The PDK used here is IHP SG13G2 with a modified .lib file: the timing, capacitance and power values were changed, while the .lef, .gds and wire RC files are unchanged. All results below are for the modified .lib, and differ from what the original PDK gives.

### config.mk
export PLATFORM = ihp-sg13g2
export DESIGN_NAME = calf_node_iface
export DESIGN_NICKNAME = d
export VERILOG_FILES = /design/src/rtl/calf_node_iface.sv
export SDC_FILE = /design/constraint.sdc
export NUM_CORES = 1
export LEC_CHECK = 0
export BUFFER_PORTS_ARGS = -buffer_cell sg13g2_buf_4
export CORE_MARGIN = 25
export CORE_UTILIZATION = 45
export CTS_BUF_LIST = sg13g2_buf_4 sg13g2_buf_8 sg13g2_buf_16
export CTS_CLUSTER_DIAMETER = 150
export DETAILED_ROUTE_END_ITERATION = 8
export LIB_FILES = /design/modified/sg13g2_stdcell_typ_1p20V_25C.lib
export PLACE_DENSITY = 0.7
export REMOVE_ABC_BUFFERS = 1
export SLEW_MARGIN = 40
export SYNTH_ARGS = -nofsm -noshare
export SYNTH_HDL_FRONTEND = slang
export SYNTH_SLANG_ARGS = --single-unit
### constraint.sdc
create_clock -name clk -period 1.3 [get_ports clk]
set_input_delay 0.065 -clock clk [delete_from_list [all_inputs] [get_ports clk]]
set_output_delay 0.065 -clock clk [all_outputs]
set_load 0.05 [all_outputs]
### src/rtl/calf_node_iface.sv
// Node-side network interface for a brouter local port: an injection FIFO toward port4,
// an ejection FIFO from port4 with a sticky overflow flag, and a head-of-line starvation monitor.
module calf_node_iface #(
    parameter int CTRL_W    = 64,
    parameter int VALID_BIT = 63,
    parameter int IQ_DEPTH  = 4,
    parameter int EQ_DEPTH  = 4,
    parameter int STARVE_W  = 8,
    parameter int STARVE_TH = 32
) (
    input  logic                       clk,
    input  logic                       rst_n,
    input  logic [CTRL_W-1:0]          core_in_flit,
    input  logic                       core_in_valid,
    output logic                       core_in_ready,
    output logic [CTRL_W-1:0]          port4_ci,
    input  logic                       port4_ack,
    input  logic [CTRL_W-1:0]          port4_co,
    output logic [CTRL_W-1:0]          core_out_flit,
    output logic                       core_out_valid,
    input  logic                       core_out_ready,
    output logic [$clog2(IQ_DEPTH):0]  inj_count,
    output logic                       inj_starve,
    output logic                       ej_overflow
);
    localparam int IQ_PW = $clog2(IQ_DEPTH);
    localparam int IQ_CW = IQ_PW + 1;
    localparam int EQ_PW = $clog2(EQ_DEPTH);
    localparam int EQ_CW = EQ_PW + 1;

    logic [CTRL_W-1:0]   iq_mem_q [IQ_DEPTH];
    logic [CTRL_W-1:0]   iq_mem_d [IQ_DEPTH];
    logic [IQ_PW-1:0]    iq_wr_q, iq_wr_d, iq_rd_q, iq_rd_d;
    logic [IQ_CW-1:0]    iq_cnt_q, iq_cnt_d;
    logic                iq_full, iq_empty, iq_push, iq_pop;

    logic [CTRL_W-1:0]   eq_mem_q [EQ_DEPTH];
    logic [CTRL_W-1:0]   eq_mem_d [EQ_DEPTH];
    logic [EQ_PW-1:0]    eq_wr_q, eq_wr_d, eq_rd_q, eq_rd_d;
    logic [EQ_CW-1:0]    eq_cnt_q, eq_cnt_d;
    logic                eq_full, eq_empty, eq_req, eq_push, eq_pop;
    logic                ovf_q, ovf_d;

    logic [STARVE_W-1:0] starve_cnt_q, starve_cnt_d;
    logic                starve_q, starve_d;

    // Injection side: ready comes from the registered count only, so a full queue
    // cannot take a new flit in the same cycle its head is acked.
    always_comb begin
        iq_full       = (iq_cnt_q == IQ_CW'(IQ_DEPTH));
        iq_empty      = (iq_cnt_q == '0);
        core_in_ready = rst_n & ~iq_full;
        iq_push       = core_in_valid & ~iq_full;
        iq_pop        = ~iq_empty & port4_ack;
        port4_ci      = iq_empty ? '0 : iq_mem_q[iq_rd_q];
        inj_count     = iq_cnt_q;

        iq_mem_d = iq_mem_q;
        if (iq_push) iq_mem_d[iq_wr_q] = core_in_flit;
        iq_wr_d = iq_push ? iq_wr_q + IQ_PW'(1) : iq_wr_q;
        iq_rd_d = iq_pop  ? iq_rd_q + IQ_PW'(1) : iq_rd_q;
        case ({iq_push, iq_pop})
            2'b10:   iq_cnt_d = iq_cnt_q + IQ_CW'(1);
            2'b01:   iq_cnt_d = iq_cnt_q - IQ_CW'(1);
            default: iq_cnt_d = iq_cnt_q;
        endcase
    end

    always_comb begin
        if (iq_empty || iq_pop)
            starve_cnt_d = '0;
        else if (starve_cnt_q != '1)
            starve_cnt_d = starve_cnt_q + STARVE_W'(1);
        else
            starve_cnt_d = starve_cnt_q;
        starve_d   = (starve_cnt_d >= STARVE_W'(STARVE_TH));
        inj_starve = starve_q;
    end

    // Ejection side: the router cannot be stalled, so a flit arriving at a full queue
    // is accepted only if the core frees a slot in the same cycle; otherwise it is lost.
    always_comb begin
        eq_full        = (eq_cnt_q == EQ_CW'(EQ_DEPTH));
        eq_empty       = (eq_cnt_q == '0);
        eq_req         = port4_co[VALID_BIT];
        eq_pop         = ~eq_empty & core_out_ready;
        eq_push        = eq_req & (~eq_full | eq_pop);
        ovf_d          = ovf_q | (eq_req & eq_full & ~eq_pop);
        core_out_valid = ~eq_empty;
        core_out_flit  = eq_empty ? '0 : eq_mem_q[eq_rd_q];
        ej_overflow    = ovf_q;

        eq_mem_d = eq_mem_q;
        if (eq_push) eq_mem_d[eq_wr_q] = port4_co;
        eq_wr_d = eq_push ? eq_wr_q + EQ_PW'(1) : eq_wr_q;
        eq_rd_d = eq_pop  ? eq_rd_q + EQ_PW'(1) : eq_rd_q;
        case ({eq_push, eq_pop})
            2'b10:   eq_cnt_d = eq_cnt_q + EQ_CW'(1);
            2'b01:   eq_cnt_d = eq_cnt_q - EQ_CW'(1);
            default: eq_cnt_d = eq_cnt_q;
        endcase
    end

    always_ff @(posedge clk or negedge rst_n) begin
        if (!rst_n) begin
            iq_wr_q      <= '0;
            iq_rd_q      <= '0;
            iq_cnt_q     <= '0;
            eq_wr_q      <= '0;
            eq_rd_q      <= '0;
            eq_cnt_q     <= '0;
            ovf_q        <= 1'b0;
            starve_cnt_q <= '0;
            starve_q     <= 1'b0;
        end else begin
            iq_wr_q      <= iq_wr_d;
            iq_rd_q      <= iq_rd_d;
            iq_cnt_q     <= iq_cnt_d;
            eq_wr_q      <= eq_wr_d;
            eq_rd_q      <= eq_rd_d;
            eq_cnt_q     <= eq_cnt_d;
            ovf_q        <= ovf_d;
            starve_cnt_q <= starve_cnt_d;
            starve_q     <= starve_d;
        end
    end

    // Storage needs no reset: outputs are masked to zero whenever a queue is empty.
    always_ff @(posedge clk) begin
        iq_mem_q <= iq_mem_d;
        eq_mem_q <= eq_mem_d;
    end
endmodule

### ihp-sg13g2_excerpts/config.mk
# Excerpt of ihp-sg13g2/config.mk
# The design's config.mk overrides what is set with ?=.
export DONT_USE_CELLS += \
sg13g2_lgcp_1 \
sg13g2_sighold \
sg13g2_slgcp_1 \
sg13g2_dfrbp_2
export CORE_MARGIN ?= 17.5
export PLACE_DENSITY ?= 0.65
export MIN_ROUTING_LAYER    ?= Metal2
export MAX_ROUTING_LAYER    ?= Metal5
### ihp-sg13g2_excerpts/tech.lef
# Excerpt of ihp-sg13g2/lef/sg13g2_tech.lef
LAYER Metal2
  TYPE ROUTING ;
  DIRECTION VERTICAL ;
  PITCH 0.48 ;
  WIDTH 0.20 ;
END Metal2
LAYER Metal3
  TYPE ROUTING ;
  DIRECTION HORIZONTAL ;
  PITCH 0.42 ;
  WIDTH 0.20 ;
END Metal3
LAYER Metal4
  TYPE ROUTING ;
  DIRECTION VERTICAL ;
  PITCH 0.48 ;
  WIDTH 0.20 ;
END Metal4
LAYER Metal5
  TYPE ROUTING ;
  DIRECTION HORIZONTAL ;
  PITCH 0.42 ;
  WIDTH 0.20 ;
END Metal5
# Excerpt of ihp-sg13g2/lef/sg13g2_stdcell.lef
SITE CoreSite
  CLASS CORE ;
  SIZE 0.48 BY 3.78 ;
END CoreSite
### ihp-sg13g2_excerpts/setRC.tcl
# Excerpt of ihp-sg13g2/setRC.tcl
# Resistance in kohm and capacitance in pF, per um of wire. Final timing uses extracted values instead.
set_layer_rc -layer Metal2 -resistance 2.53519E-03 -capacitance 1.69121E-04
set_layer_rc -layer Metal3 -resistance 1.54329E-03 -capacitance 1.82832E-04
set_layer_rc -layer Metal4 -resistance 6.31424E-04 -capacitance 1.66454E-04
set_layer_rc -layer Metal5 -resistance 6.84051E-04 -capacitance 8.57431E-05
set_wire_rc -signal -resistance 2.07259E-03 -capacitance 1.73072E-04
set_wire_rc -clock -resistance 2.48603E-03 -capacitance 1.44812E-04
### ihp-sg13g2_excerpts/modified/cells.lib
/* modified .lib: these are not the original PDK's values */
/* Excerpt of the modified library that the flow read. Cells: for some kinds of gate, the type with
   the most total area after synthesis of the first run. It also covers part of the worst setup path
   after synthesis of the first run. Some of that path's arcs have their delay table, with only the
   index points near the path's slews and loads. Where several tables fit an arc's edges, the
   slowest sets its delay; tables that set no delay on this path are left out. The other tables are
   samples, cut to their first index points. Everything else is left out. */
/* /design/modified/sg13g2_stdcell_typ_1p20V_25C.lib (modified) */
library (sg13g2_stdcell_typ_1p20V_25C) {
  delay_model : table_lookup;
  capacitive_load_unit (1,pf);
  leakage_power_unit : "1pW";
  time_unit : "1ns";
  voltage_unit : "1V";
  nom_voltage : 1.2;
  power_lut_template (POWER_7x7ds1) {
    variable_1 : input_transition_time;
    variable_2 : total_output_net_capacitance;
  }
  lu_table_template (TIMING_DELAY_7x7ds1) {
    variable_1 : input_net_transition;
    variable_2 : total_output_net_capacitance;
  }
  power_lut_template (passive_POWER_7x1ds1) {
    variable_1 : input_transition_time;
  }
  cell (sg13g2_a21oi_1) {
    area : 9.072;
    cell_leakage_power : 152.254;
    pin (Y) {
      direction : "output";
      function : "!((A1*A2)+B1)";
      timing () {
        related_pin : "A1";
        timing_sense : negative_unate;
        timing_type : combinational;
        cell_rise (TIMING_DELAY_7x7ds1) {
          index_1 ("0.0186, 0.0966, 0.174");
          index_2 ("0.001, 0.0234, 0.039");
          values ( \
            "0.0384664, 0.146536, 0.220364", \
            "0.0595712, 0.173153, 0.247328", \
            "0.071124, 0.195531, 0.270649" \
          );
        }
      }
    }
    pin (A1) {
      direction : "input";
      capacitance : 0.00241114;
    }
    pin (A2) {
      direction : "input";
      capacitance : 0.00243959;
    }
    pin (B1) {
      direction : "input";
      capacitance : 0.00230263;
    }
  }
  cell (sg13g2_and4_1) {
    area : 14.5152;
    cell_leakage_power : 317.49;
    pin (X) {
      direction : "output";
      function : "(A*B*C*D)";
      timing () {
        related_pin : "D";
        timing_sense : positive_unate;
        timing_type : combinational;
        cell_rise (TIMING_DELAY_7x7ds1) {
          index_1 ("0.0186, 0.0966, 0.174");
          index_2 ("0.001, 0.0234");
          values ( \
            "0.103355, 0.164661", \
            "0.124038, 0.185628", \
            "0.139229, 0.201592" \
          );
        }
      }
    }
    pin (A) {
      direction : "input";
      capacitance : 0.0020143;
    }
    pin (B) {
      direction : "input";
      capacitance : 0.00212142;
    }
    pin (C) {
      direction : "input";
      capacitance : 0.00211751;
    }
    pin (D) {
      direction : "input";
      capacitance : 0.00212428;
    }
  }
  cell (sg13g2_buf_1) {
    area : 7.2576;
    cell_leakage_power : 131.277;
    pin (X) {
      direction : "output";
      function : "A";
      internal_power () {
        related_pin : "A";
        rise_power (POWER_7x7ds1) {
          index_1 ("0.0186, 0.0966");
          index_2 ("0.001, 0.0234, 0.039");
          values ( \
            "0.00457154, 0.00489954, 0.00489111", \
            "0.00435444, 0.00462329, 0.00468473" \
          );
        }
      }
    }
    pin (A) {
      direction : "input";
      capacitance : 0.00165227;
    }
  }
  cell (sg13g2_buf_8) {
    area : 23.5872;
    pin (X) {
      direction : "output";
      function : "A";
      timing () {
        related_pin : "A";
        timing_sense : positive_unate;
        timing_type : combinational;
        cell_rise (TIMING_DELAY_7x7ds1) {
          index_1 ("0.0186, 0.0966");
          index_2 ("0.001, 0.1872");
          values ( \
            "0.0368745, 0.0849493", \
            "0.0618278, 0.110679" \
          );
        }
      }
    }
    pin (A) {
      direction : "input";
      capacitance : 0.00625302;
    }
  }
  cell (sg13g2_dfrbpq_1) {
    area : 48.9888;
    cell_leakage_power : 821.931;
    pin (Q) {
      direction : "output";
      function : "IQ";
      timing () {
        related_pin : "CLK";
        timing_sense : non_unate;
        timing_type : rising_edge;
        cell_rise (TIMING_DELAY_7x7ds1) {
          index_1 ("0.0186, 0.0966");
          index_2 ("0.0234, 0.039, 0.0648, 0.108");
          values ( \
            "0.281376, 0.336387, 0.427662, 0.579481", \
            "0.329822, 0.38498, 0.4758, 0.627719" \
          );
        }
      }
    }
    pin (CLK) {
      direction : "input";
      capacitance : 0.00282507;
      internal_power () {
        rise_power (passive_POWER_7x1ds1) {
          index_1 ("0.0186, 0.0966");
          values ( \
            "0.00872697, 0.0084218" \
          );
        }
      }
    }
    pin (D) {
      direction : "input";
      capacitance : 0.00144801;
    }
    pin (RESET_B) {
      direction : "input";
      capacitance : 0.00518839;
    }
    ff (IQ,IQN) {
      clear : "RESET_B'";
      clocked_on : "CLK";
      next_state : "D";
    }
  }
  cell (sg13g2_inv_1) {
    area : 5.4432;
    cell_leakage_power : 141.127;
    pin (Y) {
      direction : "output";
      function : "!(A)";
      timing () {
        related_pin : "A";
        timing_sense : negative_unate;
        timing_type : combinational;
        cell_rise (TIMING_DELAY_7x7ds1) {
          index_1 ("0.0186, 0.0966");
          index_2 ("0.001, 0.0234");
          values ( \
            "0.0137783, 0.0568809", \
            "0.0266884, 0.0853439" \
          );
        }
      }
    }
    pin (A) {
      direction : "input";
      capacitance : 0.00252336;
    }
  }
  cell (sg13g2_mux2_1) {
    area : 18.144;
    cell_leakage_power : 362.118;
    pin (X) {
      direction : "output";
      function : "(!S*A0)+(S*A1)";
      timing () {
        related_pin : "S";
        timing_sense : negative_unate;
        timing_type : combinational;
        when : "(A0 * !A1)";
        cell_fall (TIMING_DELAY_7x7ds1) {
          index_1 ("0.0186, 0.0966");
          index_2 ("0.001, 0.0234, 0.039");
          values ( \
            "0.159398, 0.235387, 0.276933", \
            "0.197791, 0.273697, 0.315383" \
          );
        }
      }
      internal_power () {
        related_pin : "S";
        rise_power (POWER_7x7ds1) {
          index_1 ("0.0186, 0.0966");
          index_2 ("0.001, 0.0234, 0.039");
          values ( \
            "0.00490146, 0.00510698, 0.00512183", \
            "0.00485213, 0.00504723, 0.00507877" \
          );
        }
      }
    }
    pin (A0) {
      direction : "input";
      capacitance : 0.0030308;
    }
    pin (A1) {
      direction : "input";
      capacitance : 0.00314422;
    }
    pin (S) {
      direction : "input";
      capacitance : 0.00550484;
    }
  }
  cell (sg13g2_nand2_2) {
    area : 10.8864;
    pin (Y) {
      direction : "output";
      function : "!(A*B)";
      timing () {
        related_pin : "B";
        timing_sense : negative_unate;
        timing_type : combinational;
        cell_rise (TIMING_DELAY_7x7ds1) {
          index_1 ("0.0186, 0.0966, 0.174");
          index_2 ("0.001, 0.0468, 0.078");
          values ( \
            "0.0206747, 0.0758727, 0.112379", \
            "0.0409691, 0.112143, 0.149764", \
            "0.0514075, 0.141159, 0.182792" \
          );
        }
      }
    }
    pin (A) {
      direction : "input";
      capacitance : 0.0041378;
    }
    pin (B) {
      direction : "input";
      capacitance : 0.00422772;
    }
  }
  cell (sg13g2_nand2b_1) {
    area : 9.072;
    cell_leakage_power : 185.21;
    pin (Y) {
      direction : "output";
      function : "!(!A_N*B)";
    }
    pin (A_N) {
      direction : "input";
      capacitance : 0.00165921;
    }
    pin (B) {
      direction : "input";
      capacitance : 0.00223877;
    }
  }
  cell (sg13g2_nor2_1) {
    area : 7.2576;
    pin (Y) {
      direction : "output";
      function : "!(A+B)";
      timing () {
        related_pin : "A";
        timing_sense : negative_unate;
        timing_type : combinational;
        cell_fall (TIMING_DELAY_7x7ds1) {
          index_1 ("0.0186, 0.0966, 0.174");
          index_2 ("0.001, 0.0234");
          values ( \
            "0.0188602, 0.0574946", \
            "0.0385775, 0.0924352", \
            "0.0498847, 0.118984" \
          );
        }
      }
    }
    pin (A) {
      direction : "input";
      capacitance : 0.00319271;
    }
    pin (B) {
      direction : "input";
      capacitance : 0.00306501;
    }
  }
  cell (sg13g2_nor2b_1) {
    area : 9.072;
    cell_leakage_power : 140.679;
    pin (Y) {
      direction : "output";
      function : "!(A+!B_N)";
    }
    pin (A) {
      direction : "input";
      capacitance : 0.00306965;
    }
    pin (B_N) {
      direction : "input";
      capacitance : 0.00237923;
    }
  }
  cell (sg13g2_o21ai_1) {
    area : 9.072;
    cell_leakage_power : 186.161;
    pin (Y) {
      direction : "output";
      function : "!((A1+A2)*B1)";
      timing () {
        related_pin : "A1";
        timing_sense : negative_unate;
        timing_type : combinational;
        cell_rise (TIMING_DELAY_7x7ds1) {
          index_1 ("0.0186, 0.0966");
          index_2 ("0.001, 0.0234");
          values ( \
            "0.0461206, 0.154303", \
            "0.0657903, 0.176662" \
          );
        }
      }
    }
    pin (A1) {
      direction : "input";
      capacitance : 0.0028321;
    }
    pin (A2) {
      direction : "input";
      capacitance : 0.0028061;
    }
    pin (B1) {
      direction : "input";
      capacitance : 0.00269609;
    }
  }
  cell (sg13g2_or2_1) {
    area : 9.072;
    cell_leakage_power : 176.938;
    pin (X) {
      direction : "output";
      function : "(A+B)";
      timing () {
        related_pin : "A";
        timing_sense : positive_unate;
        timing_type : combinational;
        cell_rise (TIMING_DELAY_7x7ds1) {
          index_1 ("0.0186, 0.0966");
          index_2 ("0.001, 0.0234");
          values ( \
            "0.062567, 0.135799", \
            "0.103819, 0.177631" \
          );
        }
      }
    }
    pin (A) {
      direction : "input";
      capacitance : 0.00202437;
    }
    pin (B) {
      direction : "input";
      capacitance : 0.00188364;
    }
  }
  cell (sg13g2_tiehi) {
    area : 7.2576;
    cell_leakage_power : 82.4539;
    pin (L_HI) {
      direction : "output";
      function : "1";
    }
  }
  cell (sg13g2_xnor2_1) {
    area : 14.5152;
    cell_leakage_power : 216.191;
    pin (Y) {
      direction : "output";
      function : "!(A^B)";
      timing () {
        related_pin : "A";
        timing_sense : non_unate;
        timing_type : combinational;
        cell_rise (TIMING_DELAY_7x7ds1) {
          index_1 ("0.0186, 0.0966, 0.174");
          index_2 ("0.001, 0.0234, 0.039");
          values ( \
            "0.0353575, 0.12117, 0.179626", \
            "0.0532596, 0.142079, 0.200771", \
            "0.0643807, 0.160139, 0.219338" \
          );
        }
      }
    }
    pin (A) {
      direction : "input";
      capacitance : 0.00590288;
    }
    pin (B) {
      direction : "input";
      capacitance : 0.00534273;
    }
  }
}
# results with the modified .lib
=== Yosys cells after proc, flatten, opt, wreduce, memory -nomap -nowiden ===
Index checks and enable logic that the tools add are counted.

* Bits in registers: 536
* Output and inout bits: 135
* Word-level logic and storage cells: 83

* Add/sub/neg operators: 9
* Magnitude comparators: 7
* Equal/unequal tests: 7
* Multiplexer cells: 18
* Bitwise logic cells: 18
* Reductions and logical operators: 7

{| class="wikitable"
|+ Operators with widths
! cell !! count
|-
| $bwmux W256 || 2
|-
| $mux W64 || 8
|-
| $bmux W64 S2 || 2
|-
| $demux W64 S2 || 2
|-
| $mux W8 || 2
|-
| $ge A3 B3 Y1 const B || 4
|-
| $not A2 Y3 || 4
|-
| $pmux W3 S2 || 2
|-
| $add A2 B1 Y2 const B || 4
|-
| $add A8 B1 Y8 const B || 1
|-
| $ge A8 B6 Y1 const B || 1
|-
| $ne A8 B8 Y1 const B || 1
|-
| $and A1 B1 Y1 || 7
|-
| $add A3 B1 Y3 const B || 2
|-
| $eq A3 B3 Y1 const B || 2
|-
| $logic_not A3 Y1 || 2
|-
| $lt A3 B1 Y1 const B || 2
|-
| $sub A3 B1 Y3 const B || 2
|-
| $not A1 Y1 || 5
|-
| $eq A2 B1 Y1 const B || 2
|-
| $eq A2 B2 Y1 const B || 2
|-
| $reduce_bool A2 Y1 || 2
|-
| $logic_and A1 B1 Y1 || 2
|-
| $or A1 B1 Y1 || 2
|-
| $logic_or A1 B1 Y1 || 1
|}

=== Longest topological paths before layout ===
Gate-level depths: netlist of the first run.

* Depth in word-level cells: 7
* Depth in mapped cells: 10
* Gate-level depth less buffers: 4

=== Least setup slack after synthesis of the first run ===
No wires, ideal clock.

* Path kind: reg-to-reg
* Start: register iq_cnt_q[0], in the netlist inj_count[0]
* End: register iq_mem_q[117] (netlist name)
* Setup time: 0.157 ns
* Arrival: 1.038 ns
* Data required time: 1.143 ns
* Slack: 0.105 ns
* Stages on the path, launching flop included: 9
* Path buffers: 4
* Path through: dfrbpq_1 buf_4 nor2_1 nand2_2 and4_1 buf_2 buf_8 buf_4 mux2_1

* Longest elaborated chain between the ends: 3

{| class="wikitable"
|+ RTL lines
! item !! RTL line !! RTL
|-
| start: declaration || 34 || <nowiki>logic [IQ_CW-1:0] iq_cnt_q, iq_cnt_d;</nowiki>
|-
| start signal: assignment || 118 || <nowiki>iq_cnt_q <= iq_cnt_d;</nowiki>
|-
| $eq A3 B3 Y1 || 50 || <nowiki>iq_full = (iq_cnt_q == IQ_CW'(IQ_DEPTH));</nowiki>
|-
| $not A1 Y1 || 53 || <nowiki>iq_push = core_in_valid & ~iq_full;</nowiki>
|-
| $and A1 B1 Y1 || 53 ||
|-
| end signal: assignment || 130 || <nowiki>iq_mem_q <= iq_mem_d;</nowiki>
|-
| end: declaration || 31 || <nowiki>logic [CTRL_W-1:0] iq_mem_q [IQ_DEPTH];</nowiki>
|}

No other way between the ends.
A chain may end at the register's enable or synchronous reset.

=== Final worst setup path of the first run ===
* Start: register iq_rd_q[0]
* End: output port port4_ci[61]

* Longest elaborated chain between the ends: 5

{| class="wikitable"
|+ RTL lines
! item !! RTL line !! RTL
|-
| start: declaration || 33 || <nowiki>logic [IQ_PW-1:0] iq_wr_q, iq_wr_d, iq_rd_q, iq_rd_d;</nowiki>
|-
| start signal: assignment || 117 || <nowiki>iq_rd_q <= iq_rd_d;</nowiki>
|-
| $not A2 Y3 (not written as such) || 55 || <nowiki>port4_ci = iq_empty ? '0 : iq_mem_q[iq_rd_q];</nowiki>
|-
| $bmux W64 S2 || 55 ||
|-
| $mux W64 (not written as such) (2 in series) || 55 ||
|-
| $mux W64 || 55 ||
|-
| end: declaration || 16 || <nowiki>output logic [CTRL_W-1:0] port4_ci,</nowiki>
|}

No other way between the ends. The select of a mux whose other input is x is not followed.

=== Use of the excerpt's cells after synthesis of the first run ===
{| class="wikitable"
|+ Cells by type
! cell type !! count !! total area (µm²)
|-
| dfrbpq_1 || 536 || 26,258.0
|-
| mux2_1 || 509 || 9,235.3
|-
| buf_1 || 178 || 1,291.9
|-
| nor2b_1 || 136 || 1,233.8
|-
| buf_8 || 38 || 896.3
|-
| a21oi_1 || 15 || 136.1
|-
| xnor2_1 || 8 || 116.1
|-
| nand2b_1 || 11 || 99.8
|-
| nor2_1 || 10 || 72.6
|-
| o21ai_1 || 8 || 72.6
|-
| and4_1 || 4 || 58.1
|-
| or2_1 || 5 || 45.4
|-
| inv_1 || 6 || 32.7
|-
| nand2_2 || 1 || 10.9
|-
| tiehi || 1 || 7.3
|-
| types not in the excerpt (16) || 211 || 5,797.0
|-
| all cells || 1,677 || 45,363.6
|}

=== Slew, load and delay along the worst setup path after synthesis of the first run ===
No wires, ideal clock.

* Path kind: reg-to-reg
* Clock arrival at the launching flip-flop: 0.0000 ns

{| class="wikitable"
|+ Arc by arc
! cell type !! timing arc !! transitions !! slew at the input (ns) !! fanout !! load (pF) !! cell delay (ns)
|-
| dfrbpq_1 || CLK -> Q || rise -> rise || 0.0000 || 2 || 0.0528 || 0.3737
|-
| buf_4 || A -> X || rise -> rise || 0.2807 || 9 || 0.0236 || 0.1270
|-
| nor2_1 || A -> Y || rise -> fall || 0.0342 || 3 || 0.0112 || 0.0418
|-
| nand2_2 || B -> Y || fall -> rise || 0.0356 || 4 || 0.0090 || 0.0353
|-
| and4_1 || D -> X || rise -> rise || 0.0302 || 1 || 0.0019 || 0.1090
|-
| buf_2 || A -> X || rise -> rise || 0.0261 || 2 || 0.0092 || 0.0477
|-
| buf_8 || A -> X || rise -> rise || 0.0205 || 9 || 0.0505 || 0.0503
|-
| buf_4 || A -> X || rise -> rise || 0.0253 || 10 || 0.0556 || 0.0786
|-
| mux2_1 || S -> X || rise -> fall || 0.0469 || 1 || 0.0015 || 0.1749
|}

* Arrival: 1.0383 ns
* Data required time: 1.1432 ns
* Slack: 0.1049 ns

# results with the modified .lib
==> results summary, run 1 <==
Across every metal layer, demand over resource in global routing totals 0.07817. The worst stage delay on the critical path is approximately 0.3 ns. After detailed routing, the number of vias per cell comes to 5.605. The number of global-route vias before repair is roughly 16,000. The detail route stage leaves a number of antenna-violating nets equal to 0. The startpoint of the most critical register-to-register path is iq_wr_q[0]. The number of pins with negative max-slew slack in the final report was 0. The via count came out at between 10,000 and 15,000. The root buffer cell is sg13g2_buf_16. For this run, the number of Yosys warnings is 1. Summed over all instances, the cell type with the most area after synthesis is sg13g2_dfrbpq_1.

The detailed-route wire length is 81,540 µm. On the critical path, the stage with the largest delay is an instance of sg13g2_mux4_1. The clock period minus worst slack is 1.202 ns. The global-route wire length before repair is roughly 120,000 µm.

A synthesized cell averages about 27 µm². The worst hold-check path type is in2async. The number of antenna violations at the first check in global routing came out at 0. The pin count of the biggest net entering global routing came out at 17. Summed over all layers, the global routing overflow is 0.

In the layout the commonest cells are sg13g2_dfrbpq_1 (533), sg13g2_tiehi (512), sg13g2_mux2_1 (509). The number of maximum-capacitance violations is 0. After synthesis, the cell types taking the most area are sg13g2_dfrbpq_1 (58%), sg13g2_mux2_1 (20%), sg13g2_mux4_1 (11%), sg13g2_buf_1 (2.8%), sg13g2_nor2b_1 (2.7%).

At the worst endpoint, the required time is roughly 1.2 ns. The number of detailed-routing iterations run before antenna repair is 4. The overall power after layout is approximately 0.069 W. The sink count of the clock tree is ~540. The clock passes through at most 3 buffers.

The endpoint of the lowest-slack register-to-register path is iq_mem_q[5]. The die span in y came out at between 300 and 400 µm. The worst pin sits at a relative slew slack of 0.8728. The share of the Yosys chip area taken by registers is 0.5788. At the end of the flow the core is filled with cells to 0.5698.

The top achievable clock speed is roughly 830 MHz. The max-fanout violation count is 1. The number of clock buffers inserted by TritonCTS came out at 84. For flop-to-flop paths, the worst setup slack is 0.11 ns. The area enclosed by the die boundary is 135,100 µm².

The flow ran to the end, but the final reports show violations. The width of the chip came out at between 300 and 400 µm. The CTS tree is done. The iteration-0 DRC count of the detailed router is 500. After clock tree synthesis, the clock-pin slew on the worst setup and hold paths is approximately 0.010 ns. The startpoint type of the worst setup path is a flop. The H-tree depth is 4.

For this configuration, the core starts out at a cell density of 0.4564. The clock tree skew after final layout came out at roughly 0.0083 ns. The total power divided by cell area came out at 1215 nW/µm². The checks that failed: max-fanout violations. The aggregate negative setup slack came out at 0 ns. By instance count, the cell type seen most on the critical path is sg13g2_buf_4. The depth of the most critical reg-to-reg path is 6. The post-route fraction of the period consumed by the critical path came out at 0.9242. The number of standard cells in the final layout excluding fillers came out at roughly 2,500.

After detailed routing, the average wire length per cell comes to 32.35 µm. The total area inside the core boundary comes to 99,390 µm². The filler cells instantiated in the layout total around 4,800. Before CTS, the worst setup slack after placement is 0.03418 ns. The arrival time reported for the critical path endpoint is ~1.1 ns. The worst setup path is captured at an output port. The count of endpoints failing hold in the final timing report came out at 0. Traced cell by cell, the critical path runs through buf_4 -> buf_4 -> buf_2 -> mux4_1 -> nor2b_1 -> buf_4. The library cell used most frequently in the layout, excluding fill and tap cells, is sg13g2_dfrbpq_1. The antenna diode count is 0. The tap cell count is 0.

The number of placement rows is 83. The half-perimeter wire length after placement is approximately 64,000 µm. The post-synthesis cell count came out at 1,677. The layout net count came out at 2,643.

The area overhead of the layout relative to synthesis is 24.85%. The ratio of cells with drive above 1 in the final layout is 0.1892. The actual transition at the worst max-transition pin is between 0.3 and 0.4 ns. The placer congestion estimate is approximately 0.55. The cell total after placement is 2,413. After layout, the worst setup slack is 0.09849 ns. Counting distinct cell types in the post-synthesis netlist gives 31. The number of register bits inferred by synthesis came out at between 500 and 600. Of the post-synthesis cell area, the dominant cell type holds 0.5788. The worst vdd rail ir drop came out at roughly 28,000 µV.

The worst setup path is of the reg2out kind. The leakage power is around 4500 nW. The setup violation total in the final timing report came out at 0. The top-level port count is approximately 270. The mapped cell area came out at ~45,000 µm². The total of buffers placed on input and output ports is ~270. Setup repair after global routing left no endpoint under its margin.

The final routed DRC violation total is 0. The largest driver fanout on the critical path is 7. At the later pin of the worst-skew pair, clock insertion delay measures around 0.19 ns.
## worst max path at each step
stage	from	slack, ns	endpoint	depth (start not counted)
detailed placement	eq_cnt_q[1]	0.03	eq_mem_q[176]	7
finish	iq_rd_q[0]	0.1	port4_ci[61]	6
CTS	eq_rd_q[0]	-0.009	core_out_flit[63]	5
floorplan	iq_rd_q[0]	-2.37	port4_ci[0]	2
global placement	eq_cnt_q[1]	0.05	eq_mem_q[180]	7
global route	inj_count[2]	0.001	port4_ci[4]	7
## Yosys cell counts
master           count
sg13g2_a21o_1        3
sg13g2_a21oi_1      15
sg13g2_a21oi_2       1
sg13g2_a221oi_1      1
sg13g2_a22oi_1       1
sg13g2_and2_1        2
sg13g2_and3_1        3
sg13g2_and4_1        4
sg13g2_buf_1       178
sg13g2_buf_2        27
sg13g2_buf_4        19
sg13g2_buf_8        38
sg13g2_dfrbpq_1    536
sg13g2_inv_1         6
sg13g2_mux2_1      509
sg13g2_mux4_1      128
sg13g2_nand2_1       7
sg13g2_nand2_2       1
sg13g2_nand2b_1     11
sg13g2_nand3_1       5
sg13g2_nand3b_1      2
sg13g2_nor2_1       10
sg13g2_nor2b_1     136
sg13g2_nor3_1        6
sg13g2_nor3_2        3
sg13g2_nor4_1        1
sg13g2_o21ai_1       8
sg13g2_or2_1         5
sg13g2_tiehi         1
sg13g2_xnor2_1       8
sg13g2_xor2_1        2
## through the flow
| step | instance area, µm² | hold slack [ns] |
|---|---|---|
| after CTS | 56490 | 0.0006008 |
| after global placement | 52000 | 0.2284 |
| final | 56640 | 0.06738 |
| after floorplan | 46360 | 0.1477 |
| after global routing | 56640 | 0.01705 |
| after detailed placement | 52000 | 0.2371 |
## layer usage
layer | share of wire | global-route usage | wire (µm) | vias up
Metal1 | - | - | - | 7632
Metal5 | 0 | 0 | 0 | -
Metal3 | 0.47 | 0.1360 | 38550 | 78
Metal4 | 0.0041 | 0 | 333 | 0
Metal2 | 0.52 | 0.1805 | 42660 | 6421
## state kept, by name (all words and copies together), names as in the netlist
register	cells
eq_cnt_q	3
eq_mem_q	256
inj_count	3
iq_rd_q	2
iq_wr_q	2
iq_mem_q	256
eq_rd_q	2
inj_starve	1
eq_wr_q	2
ej_overflow	1
starve_cnt_q	8
## timing repair
| action | in CTS | in global routing |
|---|---|---|
| hold endpoints to repair | 1 | 1 |
| hold buffers | 1 | 1 |
| pin swaps | 0 | 2 |
| resized for setup | 19 | 12 |
| setup buffers | 0 | 9 |
| setup endpoints to repair | 95 | 114 |
## where the power goes
part	internal, W	switching, W
Clock	0.00868	0.00464
Sequential	0.0266	0.00298
Combinational	0.0109	0.0150
## cell type report
cell class              count  area, µm²  share of cell area
tie cells                 512       3716             0.06561
clock buffers              97       4400             0.07768
inverters                   6      32.66           0.0005766
flip-flops and latches    536      26260              0.4637
multi-input cells         872      16360              0.2889
repair buffers            498       5862              0.1035
## critical path: cells and delay by family (launching register included)
family	cells	cell delay (ns)
buffers and inverters	4	0.34
muxes	1	0.30
DFF	1	0.24
and+or+nand+nor	1	0.07
## cells by family after synthesis
logic type,count (synthesis),share of synthesized area
AO/OA/AOI/OAI,29,0.006319
XOR/XNOR,10,0.003200
buffers and inverters,268,0.06044
flip-flops,536,0.5788
multiplexers,637,0.3111
other,1,0.0001600
AND/OR/NAND/NOR,196,0.03996
No activity file was read; power rests on OpenSTA's default activity.
==> inputs of run 2 (changes only) <==
- CORE_UTILIZATION: 45 -> 55
- PLACE_DENSITY: 0.7 -> 0.83
# results with the modified .lib
==> results summary, run 2 (synthesized netlist as in run 1, its figures left out) <==
The flow ran to the end, but the final reports show violations. The final reports fail on max-fanout violations. The worst slew margin relative to its limit is 0.9139 (+0.04118).

The via density per instance is 5.735 (+2.3%). The latest clock arrival within the worst-skew pair came out at 0.19 ns (about the same). The number of fill cells in the layout is 3,142 (-35%). The number of detailed-routing iterations run before antenna repair came out at 4 (unchanged). The worst setup path is launched from a flop. The total power divided by cell area came out at 1210 nW/µm² (-0.35%).

The aggregate negative setup slack was 0 ns (unchanged). The clock period minus worst slack is 1.213 ns (+0.01103 ns). The critical path's most frequent cell is sg13g2_buf_1. The die span in y came out at 337.2 µm (-8.2%).

The global-route wire length before repair is 124,300 µm (+1.1%). The number of global-route vias before repair is 16,410 (+1.6%). The number of pins with negative max-slew slack in the final report is 0 (unchanged).

The setup violation total in the final timing report came out at 0 (unchanged). The worst hold slack came out at 0.07168 ns (+0.004301 ns). The worst stage delay on the critical path came out at 0.24 ns (-0.06 ns). The library cell used most frequently in the layout, excluding fill and tap cells, is sg13g2_dfrbpq_1. In the final layout, the registers with the most flip-flops are eq_mem_q (256), iq_mem_q (256), starve_cnt_q (8). The H-tree depth is 4 (unchanged). The via count is 14,550 (+3.0%).

The clock network power share came out at 0.193 (about the same). The tap cell count was 0 (unchanged). The detailed-route wire length is 82,720 µm (+1.4%). The remaining antenna violation count came out at 0 (unchanged).

The effective utilization at floorplan came out at 0.5584 (+0.1020). The per-cell routed wire length is 32.61 µm (+0.81%). The largest driver fanout on the critical path was 8 (+1).

The critical path in this run is classified as reg2reg. The count of endpoints failing hold in the final timing report was 0 (unchanged). The clock tree skew after final layout came out at 0.008392 ns (+0.0001129 ns). The number of antenna violations at the first check in global routing is 0 (unchanged). The global router's overall resource usage came out at 0.09399 (+0.01581). The area enclosed by the die boundary came out at 113,700 µm² (-16%).

TritonCTS built the clock tree. The worst setup path is captured at a flop. The pin count of the biggest net entering global routing is 17 (unchanged). The post-route cell area was 57,050 µm² (+0.73%).

The number of placement rows is 75 (-9.6%). The iteration-0 DRC count of the detailed router came out at 613 (+23%). The width of the chip is 337.2 µm (-8.2%). The half-perimeter wire length after placement came out at 62,510 µm (-1.8%). The signal on the critical path passes through or2_1 -> o21ai_1 -> buf_1 -> nor3_2 -> buf_1 -> buf_1 -> mux2_1.

The number of clock buffers inserted by TritonCTS is 84 (unchanged). The top-level port count came to 268 (unchanged). The sink count of the clock tree is 536 (unchanged). Setup repair after global routing could not meet its margin everywhere. The post-route fraction of the period consumed by the critical path came out at 0.9327 (+0.008488). The data required time of the critical path is 1.33 ns (+0.09 ns). Compared with the post-synthesis result, the final layout area differs by 25.77%. On the critical path, the stage with the largest delay is an instance of sg13g2_mux2_1. The max-fanout violation count came to 1 (unchanged). The total global routing overflow is 0 (unchanged). The clock transition at the registers of the reported paths is 0.02 ns (about the same). The antenna diode count is 0 (unchanged).

The top achievable clock speed came out at 824.7 MHz (-0.91%). The sum of Metal4 wire segment lengths after detailed routing came to 921 µm (+180%). The cell sitting at the root of the clock tree is a sg13g2_buf_16. The top cell types in the final layout, fill and taps aside, are sg13g2_dfrbpq_1 (532), sg13g2_tiehi (512), sg13g2_mux2_1 (509). The amount of wire on Metal3 after detailed routing came out at 36,340 µm (-5.7%). The number of maximum-capacitance violations is 0 (unchanged). The maximum root-to-sink buffer count was 3 (unchanged). The leakage power came out at 2903 nW (-35%). The layout net count is 2,659 (+0.61%). The worst vdd rail ir drop is 28,030 µV (-0.93%). The total of buffers placed on input and output ports is 267 (unchanged). The worst hold-check path type is in2reg. The ratio of cells with drive above 1 in the final layout came out at 0.1872 (-0.001982). The combinational cell fraction of total power came to 0.377 (about the same). The fraction of power consumed by sequential logic is 0.430 (about the same). The switching fraction of total power is 0.3310 (+0.001473). The switching power of the nets came out at 0.02286 W (+0.83%). The final routed DRC violation total came to 0 (unchanged).

The actual transition at the worst max-transition pin was 0.2158 ns (-0.1033 ns). The placer congestion estimate is 0.5730 (+4.9%). The arrival time reported for the critical path endpoint came to 1.24 ns (+0.10 ns). The cell area after placement came out at 51,890 µm² (-0.22%).

The floorplan core area is 81,240 µm² (-18%). The cell-internal power came to 0.04619 W (+0.16%). The Metal2 wire length came to 45,460 µm (+6.6%).
[run 2: critical path, delay by kind of cell (launching register included)]
| family | cells | cell delay [ns] |
|---|---|---|
| compound gates | 1 | 0.06 |
| simple gates | 2 | 0.23 |
| flops | 1 | 0.22 |
| buf+inv | 3 | 0.31 |
| mux | 1 | 0.24 |
[run 2: cell type report]
type                            instances  area (µm²)  share of cell area
Tie cell                              512        3716             0.06513
Inverter                                6       32.66           0.0005724
Clock buffer                           97        4400             0.07712
Multi-Input combinational cell        872       16370              0.2869
Timing Repair Buffer                  514        6272              0.1099
Sequential cell                       536       26270              0.4604
[run 2: power groups by stage]
stage | sequential [W] | clock [W] | combinational (W)
2_1_floorplan | 0.0292 | 0 | 0.0155
3_3_place_gp | 0.0293 | 0 | 0.0253
3_5_place_dp | 0.0297 | 0 | 0.0257
4_1_cts | 0.0297 | 0.0134 | 0.0261
5_1_grt | 0.0303 | 0.0140 | 0.0279
6_report | 0.0297 | 0.0133 | 0.0260
[run 2: timing repair]
item	in CTS	in global routing
setup endpoints to repair	102	160
setup buffers	3	11
gates resized for setup	13	33
hold buffers	2	25
pin swaps	1	2
hold endpoints to repair	2	53
[run 2: worst paths after layout]
check | startpoint | endpoint | slack [ns] | cells after the start
min | core_in_valid | iq_wr_q[1] | 0.07 | 4
max in group asynchronous | rst_n | iq_rd_q[1] | 0.74 | 4
min in group asynchronous | rst_n | ej_overflow | 0.31 | 2
max | eq_cnt_q[1] | eq_mem_q[120] | 0.09 | 7
max reg2reg | eq_cnt_q[1] | eq_mem_q[120] | 0.09 | 7
min reg2reg | eq_mem_q[255] | eq_mem_q[255] | 0.34 | 1
[run 2: per-stage QoR]
step	util	cells	total power (W)	setup slack [ns]
after global routing	0.7023	2537	0.07221	-0.01768
after global placement	0.6387	2399	0.05468	-0.01464
final	0.7023	2537	0.06905	0.08745
after detailed placement	0.6387	2399	0.05545	-0.05166
after floorplan	-	1926	0.04472	-2.370
after CTS	0.6942	2501	0.06918	-0.03739
[run 2: layer usage]
metal,share of wire,GRT usage
Metal5,0,0
Metal4,0.011,0.0001502
Metal2,0.55,0.2343
Metal3,0.44,0.1497
